$ cat src/rtl/gp_fetch_unit.sv
// Instruction fetch front-end: drives the program ROM word address,
// tags each returned word with its byte PC and buffers it for decode.
module gp_fetch_unit #(
   parameter logic [31:0] RESET_PC = 32'h00000000,
   parameter int          DEPTH    = 2
) (
   input  logic        clk,
   input  logic        rst,
   output logic [29:0] rom_addr,
   input  logic [31:0] rom_inst,
   input  logic        redirect_valid,
   input  logic [31:0] redirect_pc,
   output logic        out_valid,
   input  logic        out_ready,
   output logic [31:0] out_inst,
   output logic [31:0] out_pc
);

   localparam int CW = $clog2(DEPTH + 1);
   localparam int PW = (DEPTH > 1) ? $clog2(DEPTH) : 1;
   localparam logic [29:0] RESET_WORD = RESET_PC[31:2];

   logic [29:0]   fetch_word;
   logic          inflight;
   logic [29:0]   inflight_word;

   logic [31:0]   buf_inst [DEPTH];
   logic [29:0]   buf_word [DEPTH];
   logic [PW-1:0] head;
   logic [PW-1:0] tail;
   logic [CW-1:0] count;

   logic          pop;
   logic          push;
   logic          issue;
   logic [CW:0]   occ;
   logic          unused_bits;

   function automatic logic [PW-1:0] ptr_next(input logic [PW-1:0] p);
      if (p == PW'(DEPTH - 1))
         return '0;
      else
         return p + PW'(1);
   endfunction

   assign unused_bits = ^redirect_pc[1:0];

   assign rom_addr  = fetch_word;
   assign out_valid = (count != '0);
   assign out_inst  = buf_inst[head];
   assign out_pc    = {buf_word[head], 2'b00};

   assign pop  = out_valid & out_ready;
   assign push = inflight & ~redirect_valid;

   // Occupancy counts the word still in flight so the buffer never overflows.
   always_comb begin
      occ   = {1'b0, count} + (CW+1)'(inflight) - (CW+1)'(pop);
      issue = ~redirect_valid & (occ < (CW+1)'(DEPTH));
   end

   always_ff @(posedge clk) begin
      if (rst) begin
         fetch_word    <= RESET_WORD;
         inflight      <= 1'b0;
         inflight_word <= '0;
      end else if (redirect_valid) begin
         fetch_word    <= redirect_pc[31:2];
         inflight      <= 1'b0;
      end else if (issue) begin
         fetch_word    <= fetch_word + 30'd1;
         inflight      <= 1'b1;
         inflight_word <= fetch_word;
      end else begin
         inflight      <= 1'b0;
      end
   end

   // A redirect flushes everything, including any head popped this cycle.
   always_ff @(posedge clk) begin
      if (rst) begin
         head  <= '0;
         tail  <= '0;
         count <= '0;
         for (int i = 0; i < DEPTH; i++) begin
            buf_inst[i] <= '0;
            buf_word[i] <= '0;
         end
      end else if (redirect_valid) begin
         head  <= '0;
         tail  <= '0;
         count <= '0;
      end else begin
         if (push) begin
            buf_inst[tail] <= rom_inst;
            buf_word[tail] <= inflight_word;
            tail           <= ptr_next(tail);
         end
         if (pop)
            head <= ptr_next(head);
         unique case ({push, pop})
            2'b10:   count <= count + CW'(1);
            2'b01:   count <= count - CW'(1);
            default: count <= count;
         endcase
      end
   end

endmodule

$ cat config.mk
export PLATFORM = asap7
export DESIGN_NAME = gp_fetch_unit
export DESIGN_NICKNAME = d
export VERILOG_FILES = /design/src/rtl/gp_fetch_unit.sv
export SDC_FILE = /design/constraint.sdc
export NUM_CORES = 1
export LEC_CHECK = 0
export ABC_AREA = 1
export BUFFER_PORTS_ARGS = -buffer_cell BUFx2_ASAP7_75t_R
export CORE_ASPECT_RATIO = 0.75
export CORE_UTILIZATION = 53
export CORNER = WC
export CTS_CLUSTER_DIAMETER = 20
export DETAILED_ROUTE_END_ITERATION = 16
export GPL_TIMING_DRIVEN = 0
export PLACE_DENSITY = 0.77
export SKIP_LAST_GASP = 1
export SYNTH_ARGS = -nofsm -noshare
export SYNTH_HDL_FRONTEND = slang
export SYNTH_SLANG_ARGS = --single-unit
$ cat constraint.sdc
# times in ps, capacitances in fF
create_clock -name clk -period 440 [get_ports clk]
set_clock_uncertainty 10 [all_clocks]
set_input_delay 44 -clock clk [delete_from_list [all_inputs] [get_ports clk]]
set_output_delay 44 -clock clk [all_outputs]
set_load 2 [all_outputs]
==> results of run 1 <==
[synthesized netlist by cell type, drive strengths merged]
master	instances
AND4	2
AO21	63
AND3	4
XOR2	15
NAND2	125
OAI21	15
AO32	124
NOR3	11
OA21	2
TIELO	1
AOI21	106
BUF	202
INV	199
OR3	1
OA31	1
DFFHQN	190
NOR2	122
AND2	48
NAND3	1
[final cells by class]
cell class | instances | share of cell area (%)
multi-input combinational | 640 | 36.7
sequential | 190 | 30.9
timing repair buffer | 300 | 12.5
buffer | 202 | 9.33
inverter | 199 | 4.88
clock buffer | 24 | 3.12
tap | 104 | 1.69
clock inverter | 8 | 0.821
tie | 2 | 0.0488
[cell families after synthesis]
logic type	count (synthesis)	synth area share, %
and+or+nand+nor	314	19.8
buffers and inverters	401	16.4
DFF	190	38.3
AOI/OAI and AO/OA	311	23.8
xor gates and xnor gates	15	1.66
other	1	0.0302
[power groups by stage]
stage | clock network [mW] | logic, mW | registers [mW]
2_1_floorplan | 0 | 0.0682 | 0.436
3_3_place_gp | 0 | 0.0933 | 0.436
3_5_place_dp | 0 | 0.0940 | 0.436
4_1_cts | 0.382 | 0.110 | 0.422
5_1_grt | 0.395 | 0.119 | 0.422
6_report | 0.381 | 0.114 | 0.422
[metal layers]
metal | part of all wire (%) | global-route usage (%)
M4 | 12 | 2.99
M6 | 0 | 0
M2 | 39 | 28.3
M5 | 3.4 | 2.54
M7 | 0 | 0
M3 | 46 | 22.2
[what timing repair did]
item	in CTS	in global routing
hold endpoints to repair	102	1
setup endpoints to repair	120	180
hold buffers	127	1
gates resized for setup	37	53
pin swaps	1	7
setup buffers	2	12
cloned	0	2
[path summary, 6_finish.rpt]
kind                                   startpoint           endpoint  slack (ps)
worst max-delay path                    flip-flop        out_inst[1]          -5
worst min register to register  inflight_word[23]  inflight_word[23]          96
worst max register to register           count[0]       rom_addr[28]           4
worst min-delay path              redirect_pc[24]       rom_addr[22]          14
[worst max-delay path, delay by kind of cell (launching register included)]
kind / cells / cell delay [ps]
buffers and inverters: 4 / 145
AOI/OAI and AO/OA: 1 / 35
DFF: 1 / 82
[state kept, by name, indices dropped and copies added (netlist names), named ones only]
register       cells
head               1
buf_word          60
count              2
inflight           1
buf_inst          64
rom_addr          30
tail               1
inflight_word     30
[metrics by stage]
step	setup TNS, ps	cells	power [mW]
final	-87.0	1669	0.917
after global routing	-1183	1669	0.936
after global placement	-715	1493	0.530
after floorplan	0	1233	0.504
after detailed placement	-1206	1493	0.530
after CTS	-521	1654	0.915
==> impl_metrics.ini, run 1 <==
[logic_synthesis]
ys_seq_area_share_pct = 38.3
synth_top_area_share_pct = 38.3
postSynthCellCount = 1232
synth_area_um2 = 145
synth_top_cells_by_area = DFFHQNx1 38%, AO32x1 10%, BUFx2 9.8%
synth_seq_cells = 190
synthDistinctLibCells = 26
synth_top_area_cell = DFFHQNx1
syn_avg_cell_area_um2 = 0.117
yosysWarnings = 1

[power_and_ir_drop]
ir_worst_vdd_mv = 2.90
swShare_pct = 24.5
seq_power_share_pct = 46.0
switchingPower_mw = 0.224
leakagePower_nw = 2430
comb_power_share_pct = 12.4
p_int_mw = 0.690
power_density_mw_per_mm2 = 5110
clockPowerShare_pct = 41.6

[sta]
finalSetupViolations = 40
slew_headroom_pct = 61.1
period_needed_ps = 445
tightest_slew_ps = 124
finalMaxSlewViolations = 0
rsz0062_at_grt = yes
max_freq_ghz = 2.25
whs_ps = 14.2
period_share_pct = 101
worst_slack_ps = -5.20
finalHoldViolCount = 0

[drt]
via_per_inst = 6.82
dr_wl_m3_um = 1490
drt-total-wl_um = 3270
wl_m4_um = 397
first_iter_violations = 227
ant_nets = 0
drt_first_pass_iters = 4
vias = 11400
wl_per_cell_um = 1.96
drc = 0
m2Wirelength_um = 1270

[clock_network]
clockBufferDepth = 2
cts.sinks = 190
cts_tree = built
h-tree-depth = 4
cts_root_buf = BUFx4
clk_latency_ps = 129
clk_pin_slew_ps = 29
cts_inserted_buffers = 17

[setup_path]
cp.required_ps = 386
r2r_cells = 9
critPathArrivalTime_ps = 391
cp_slowest_stage_delay_ps = 82
critPathMaxFanout = 10
cp_cell_sequence = BUFx6f -> BUFx12f -> BUFx6f -> AO21x1 -> BUFx2
crit_slowest_cell = DFFHQNx1
worst_path_most_repeated_cell = BUFx6f
cp-start-kind = flip-flop
cp-end-kind = output port
crit_type = flip-flop to output port

[layout]
fin_util_pct = 67.2
antenna_cells = 0
syn_to_final_growth_pct = 24.0
fin_nets = 1620
n_fill_cell = 1371
multiInputGateArea_um2 = 65.9
seq_area_um2 = 55.4
postLayoutCellArea_um2 = 179
drive_gt1_share_pct = 39.0
final_common_cell = BUFx2
layout_common_cells = 451 x BUFx2, 197 x INVx1, 190 x DFFHQNx1, 124 x AO32x1, 121 x NAND2x1

[status]
status = complete, but fails checks
violations = negative setup slack

[flow_run]
cap_viol_max_count = 0

[floorplanning]
die_y_um = 16.3
io_pins = 163
row_count = 52
core_area_um2 = 267
die_area_um2 = 344
chipWidth_um = 21.1
initial_core_util_pct = 54.2

[worst_hold_path]
worstHoldPathCells = 6
hp-class = input pin to flip-flop

[placed_design]
placed_area_um2 = 159
hpwl_um = 2390
dp_slack_ps = -34.5
routabilityCongestion = 0.595
port_buffers = 156

[grt]
grt_pass1_vias = 10500
grt.overflow.total = 0
grt_pass1_wl_um = 5050
grt_max_degree = 18
track_usage_pct = 11.5
Power figures use the tool's default switching activity.
==> run 2: changes to the inputs <==
PLACE_DENSITY = 0.85   (was 0.77)
==> run 2 against run 1 <==
The run still ends with negative setup slack unresolved. Sequential share of layout area is 0.14 points higher. Global-route usage grew 0.064 points. Die area did not move. Critical path depth did not move. Critical path type unchanged. Register-to-register slack better by 8 ps. Clock power shrank 8.7%.
==> impl_metrics.ini, run 2 (synthesis results as in run 1) <==
[clock_network]
cts_inserted_buffers = 17
cts_root_buf = BUFx4
h-tree-depth = 4
cts_tree = built
clk_latency_ps = 128
cts.sinks = 190
clockBufferDepth = 2
clk_pin_slew_ps = 28

[drt]
first_iter_violations = 279
drt-total-wl_um = 3290
drt_first_pass_iters = 4
ant_nets = 0
vias = 11600
drc = 0
via_per_inst = 6.95
wl_per_cell_um = 1.98

[sta]
finalMaxSlewViolations = 0
period_share_pct = 102
finalSetupViolations = 57
period_needed_ps = 449
tns_ps = -297
tightest_slew_ps = 129
max_freq_ghz = 2.22
worst_slack_ps = -9.47
slew_headroom_pct = 59.5
finalHoldViolCount = 0
rsz0062_at_grt = yes
whs_ps = 11.2

[layout]
antenna_cells = 0
fin_nets = 1617
regMostFlops = buf_inst
postLayoutCellArea_um2 = 179
syn_to_final_growth_pct = 23.4
top_regs = buf_inst (64), buf_word (60)
layout_common_cells = 445 x BUFx2, 197 x INVx1, 190 x DFFHQNx1, 124 x AO32x1, 123 x NAND2x1
final_common_cell = BUFx2
drive_gt1_share_pct = 38.8
largest_reg_flops = 64
finalNonFillerCells = 1666
fin_util_pct = 66.9
n_fill_cell = 1299

[placed_design]
placed_area_um2 = 159
dp_cells = 1493
routabilityCongestion = 0.582
dp_slack_ps = -34.8
port_buffers = 156
hpwl_um = 2370

[setup_path]
timing.rr.end = rom_addr[15]
critPathMaxFanout = 10
cp.required_ps = 386
reg2reg_setup_slack_ps = 12
r2r_cells = 7
reg2reg_from = rom_addr[0]
cp-start-kind = flip-flop
critPathArrivalTime_ps = 395
cp-end-kind = output port
crit_type = flip-flop to output port

[worst_hold_path]
whs_endpoint = count[1]
worstHoldPathCells = 5
hp-class = input pin to flip-flop
min-delay-start = redirect_valid

[grt]
grt_pass1_wl_um = 5100
grt.overflow.total = 0
track_usage_pct = 11.6
grt_max_degree = 17
grt_pass1_vias = 10600

[floorplanning]
initial_core_util_pct = 54.2
die_area_um2 = 344
row_count = 52
io_pins = 163
chipWidth_um = 21.1
core_area_um2 = 267
die_y_um = 16.3

[power_and_ir_drop]
leakagePower_nw = 2420
seq_power_share_pct = 47.7
clockPowerShare_pct = 39.3
comb_power_share_pct = 13.0
swShare_pct = 24.9
p_int_mw = 0.664
switchingPower_mw = 0.220
power_density_mw_per_mm2 = 4960
ir_worst_vdd_mv = 2.35
p_total_mw = 0.886

[status]
status = complete, but fails checks
violations = negative setup slack

[flow_run]
cap_viol_max_count = 0
## run 2: changes by cell type in the layout (fill, tap and decap cells not counted), moves of 2 or more
cell / delta
BUFx2: -6
INVx5: +2
BUFx24: -2
INVx3: -3
BUFx3: -2
NAND2x1: +2
BUFx6f: -2
NAND2x2: -2
BUFx4f: +9
BUFx12f: +3
## run 2: final cells by class
type                    instances  area (um^2)  area share [%]
well taps                     104         3.03            1.70
plain buffers                 202         17.1            9.60
flip-flops and latches        190         55.4            31.0
repair buffers                297         22.4            12.5
clock inverters                 6        0.875           0.490
tie cells                       2       0.0875          0.0490
multi-input cells             640         65.8            36.8
inverters                     199         8.78            4.91
clock buffers                  26         5.15            2.88
## run 2: repair_timing
action / CTS / global route
pin swaps: 1 / 6
setup buffers: 4 / 6
hold buffers: 127 / 0
gates resized for setup: 33 / 64
endpoints found under the setup margin: 121 / 150
cloned: 0 / 4
hold endpoints to repair: 115 / 0
## run 2: how the worst max path moves through the flow
stage                     slack (ps)           end  depth (start not counted)
after floorplan                    5  rom_addr[15]                          7
after global placement           -27  rom_addr[15]                          7
after detailed placement         -35  rom_addr[15]                          7
after CTS                        -14  out_inst[28]                          5
after global routing             -28    out_pc[21]                          5
final                             -9   out_inst[3]                          5
## run 2: critical path, cell delays in order, from the launching register on
cell      delay, ps
DFFHQNx1         82
BUFx6f           41
BUFx4f           48
NOR2x1           22
AO21x1           36
BUFx2            34
## run 2: layer usage
layer | track usage [%] | wire length (um) | vias to the layer above
M1 | - | - | 4518
M2 | 27.8 | 1210 | 6095
M3 | 22.9 | 1560 | 832
M4 | 3.18 | 420 | 130
M5 | 2.40 | 99 | 2
M6 | 0 | 2 | 0
M7 | 0 | 0 | -
## run 2: power groups by stage
stage	registers, mW	logic, mW	clock network, mW
floorplan	0.436	0.0682	0
global placement	0.436	0.0932	0
detailed placement	0.436	0.0940	0
CTS	0.422	0.110	0.349
global route	0.423	0.120	0.361
finish	0.422	0.116	0.348
==> run 3: changes to the inputs <==
ABC_CLOCK_PERIOD_IN_PS = 387   (was default)
clock period = 387 ps   (was 440 ps; I/O delays follow)
==> run 3 against run 2 <==
The run still ends with negative setup slack unresolved. Combinational power grew 28%. Cell count grew 2.0%. Cell area grew 5.0%. Register-to-register slack got worse by 75 ps. Via count grew 2.1%. Worst setup slack lost 53 ps. Global-route usage is 0.71 points higher. Non-clock buffer count rose by 34. Sequential cell count stayed put. Routed wire length is 9.2% higher. Critical endpoint is now inflight_word[22]. Largest cell class unchanged. Highest routed layer is now M5.
==> impl_metrics.ini, run 3 (synthesis results as in run 1) <==
[sta]
finalSetupViolations = 123
tightest_slew_ps = 115
worst_slack_ps = -62.7
finalMaxSlewViolations = 0
period_share_pct = 116
max_freq_ghz = 2.22
period_needed_ps = 450
finalHoldViolCount = 0
slew_headroom_pct = 64.0
rsz0062_at_grt = yes

[setup_path]
cp-start-kind = flip-flop
critPathArrivalTime_ps = 539
r2r_cells = 10
reg2reg_setup_slack_ps = -63
cp-end-kind = flip-flop
cp_cell_sequence = INVx1 -> AND3x4 -> OAI21x1 -> NAND2x2 -> NOR2x2 -> INVx4 -> BUFx12f -> BUFx12f -> NAND2x2 -> AOI21x1
cp_slowest_stage_delay_ps = 107
timing.rr.end = inflight_word[22]
crit_slowest_cell = DFFHQNx1
cp.required_ps = 476
reg2reg_from = count[1]
critPathMaxFanout = 6
crit_type = flip-flop to flip-flop

[layout]
drive_gt1_share_pct = 43.8
regMostFlops = buf_inst
syn_to_final_growth_pct = 29.6
postLayoutCellArea_um2 = 188
finalNonFillerCells = 1700
final_common_cell = BUFx2
top_regs = buf_inst (64), buf_word (60)
largest_reg_flops = 64
fin_nets = 1651
antenna_cells = 0
layout_common_cells = 434 x BUFx2, 190 x DFFHQNx1, 176 x INVx1, 124 x AO32x1, 116 x NOR2x1
n_fill_cell = 1077

[placed_design]
port_buffers = 156
placed_area_um2 = 160
dp_cells = 1493
hpwl_um = 2370
routabilityCongestion = 0.577

[power_and_ir_drop]
power_density_mw_per_mm2 = 5570
p_total_mw = 1.05
leakagePower_nw = 2650
ir_worst_vdd_mv = 3.22

[drt]
drc = 0
drt_first_pass_iters = 4
first_iter_violations = 228
ant_nets = 0
drt-total-wl_um = 3600
wl_per_cell_um = 2.11
vias = 11800
via_per_inst = 6.95

[clock_network]
h-tree-depth = 4
clk_latency_ps = 130
cts.sinks = 190
cts_tree = built
cts_root_buf = BUFx4
clk_pin_slew_ps = 31
clockBufferDepth = 2
cts_inserted_buffers = 17

[grt]
grt_max_degree = 18
grt_pass1_vias = 10600
track_usage_pct = 12.3
grt_pass1_wl_um = 5350
grt.overflow.total = 0

[flow_run]
cap_viol_max_count = 0

[status]
violations = negative setup slack
status = complete, but fails checks

[floorplanning]
io_pins = 163
die_area_um2 = 344
core_area_um2 = 267
die_y_um = 16.3
row_count = 52
initial_core_util_pct = 54.2
chipWidth_um = 21.1

[worst_hold_path]
min-delay-start = redirect_pc[8]
whs_endpoint = rom_addr[6]
worstHoldPathCells = 6
hp-class = input pin to flip-flop
## run 3: cell count changes in the layout (fill, tap and decap cells not counted), moves of 3 or more
cell and delta:
BUFx2 -11, INVx3 +3, INVx1 -21, INVx2 +20, BUFx12f +13, BUFx4f -5, BUFx3 +30, NAND2x1 -36
NAND2x2 +36
## run 3: critical path: cells and delay by family, from the launching register on
kind | cells | cell delay [ps]
AOI/OAI and AO/OA | 2 | 45
buffers and inverters | 4 | 122
DFF | 1 | 107
and+or+nand+nor | 4 | 127
## run 3: report_power, final
| group | leakage (nW) | internal [mW] | switching (mW) |
|---|---|---|---|
| Sequential | 489 | 0.471 | 0.00815 |
| Clock | 125 | 0.235 | 0.182 |
| Combinational | 2030 | 0.0701 | 0.0764 |
| Total | 2650 | 0.776 | 0.266 |
## run 3: worst max-delay path by stage
stage                          from                 to  slack (ps)
after detailed placement   count[1]  inflight_word[26]         -62
final                      count[1]  inflight_word[22]         -63
after global placement     count[1]       rom_addr[27]         -59
after global routing       count[1]  inflight_word[22]         -74
after CTS                 flip-flop       out_inst[18]         -55
after floorplan            count[1]       rom_addr[18]         -35
## run 3: what timing repair did
action                                  4_1_cts  5_1_grt
hold endpoints to repair                    129        0
setup buffers                                23       20
endpoints found under the setup margin      254      257
hold buffers                                127        0
cloned                                        9        0
resized for setup                           155       76
pin swaps                                     9       14
## run 3: through the flow
stage	worst slack, ps	hold slack, ps	TNS, ps	utilization [%]
after floorplan	-35.3	64.5	-1444	-
after global placement	-59.3	91.3	-5685	59.8
after detailed placement	-62.3	91.9	-6519	59.8
after CTS	-55.0	5.27	-4947	69.0
after global routing	-73.9	2.70	-7423	70.3
final	-62.7	7.49	-5790	70.3
## run 3: layout make-up
| cell class | count | area, um^2 | area share, % |
|---|---|---|---|
| Sequential cell | 190 | 55.4 | 29.5 |
| Tie cell | 2 | 0.0875 | 0.0466 |
| Inverter | 199 | 9.08 | 4.84 |
| Buffer | 201 | 18.4 | 9.81 |
| Clock buffer | 23 | 5.16 | 2.75 |
| Timing Repair Buffer | 332 | 26.7 | 14.2 |
| Clock inverter | 9 | 1.59 | 0.847 |
| Tap cell | 104 | 3.03 | 1.62 |
| Multi-Input combinational cell | 640 | 68.1 | 36.3 |
## run 3: metal layers
| metal | GRT usage (%) | wire, um | up-vias |
|---|---|---|---|
| M1 | - | - | 4586 |
| M5 | 2.53 | 114 | 0 |
| M3 | 24.3 | 1730 | 929 |
| M2 | 29.0 | 1260 | 6155 |
| M4 | 3.90 | 488 | 146 |
| M6 | 0 | 0 | 0 |
| M7 | 0 | 0 | - |
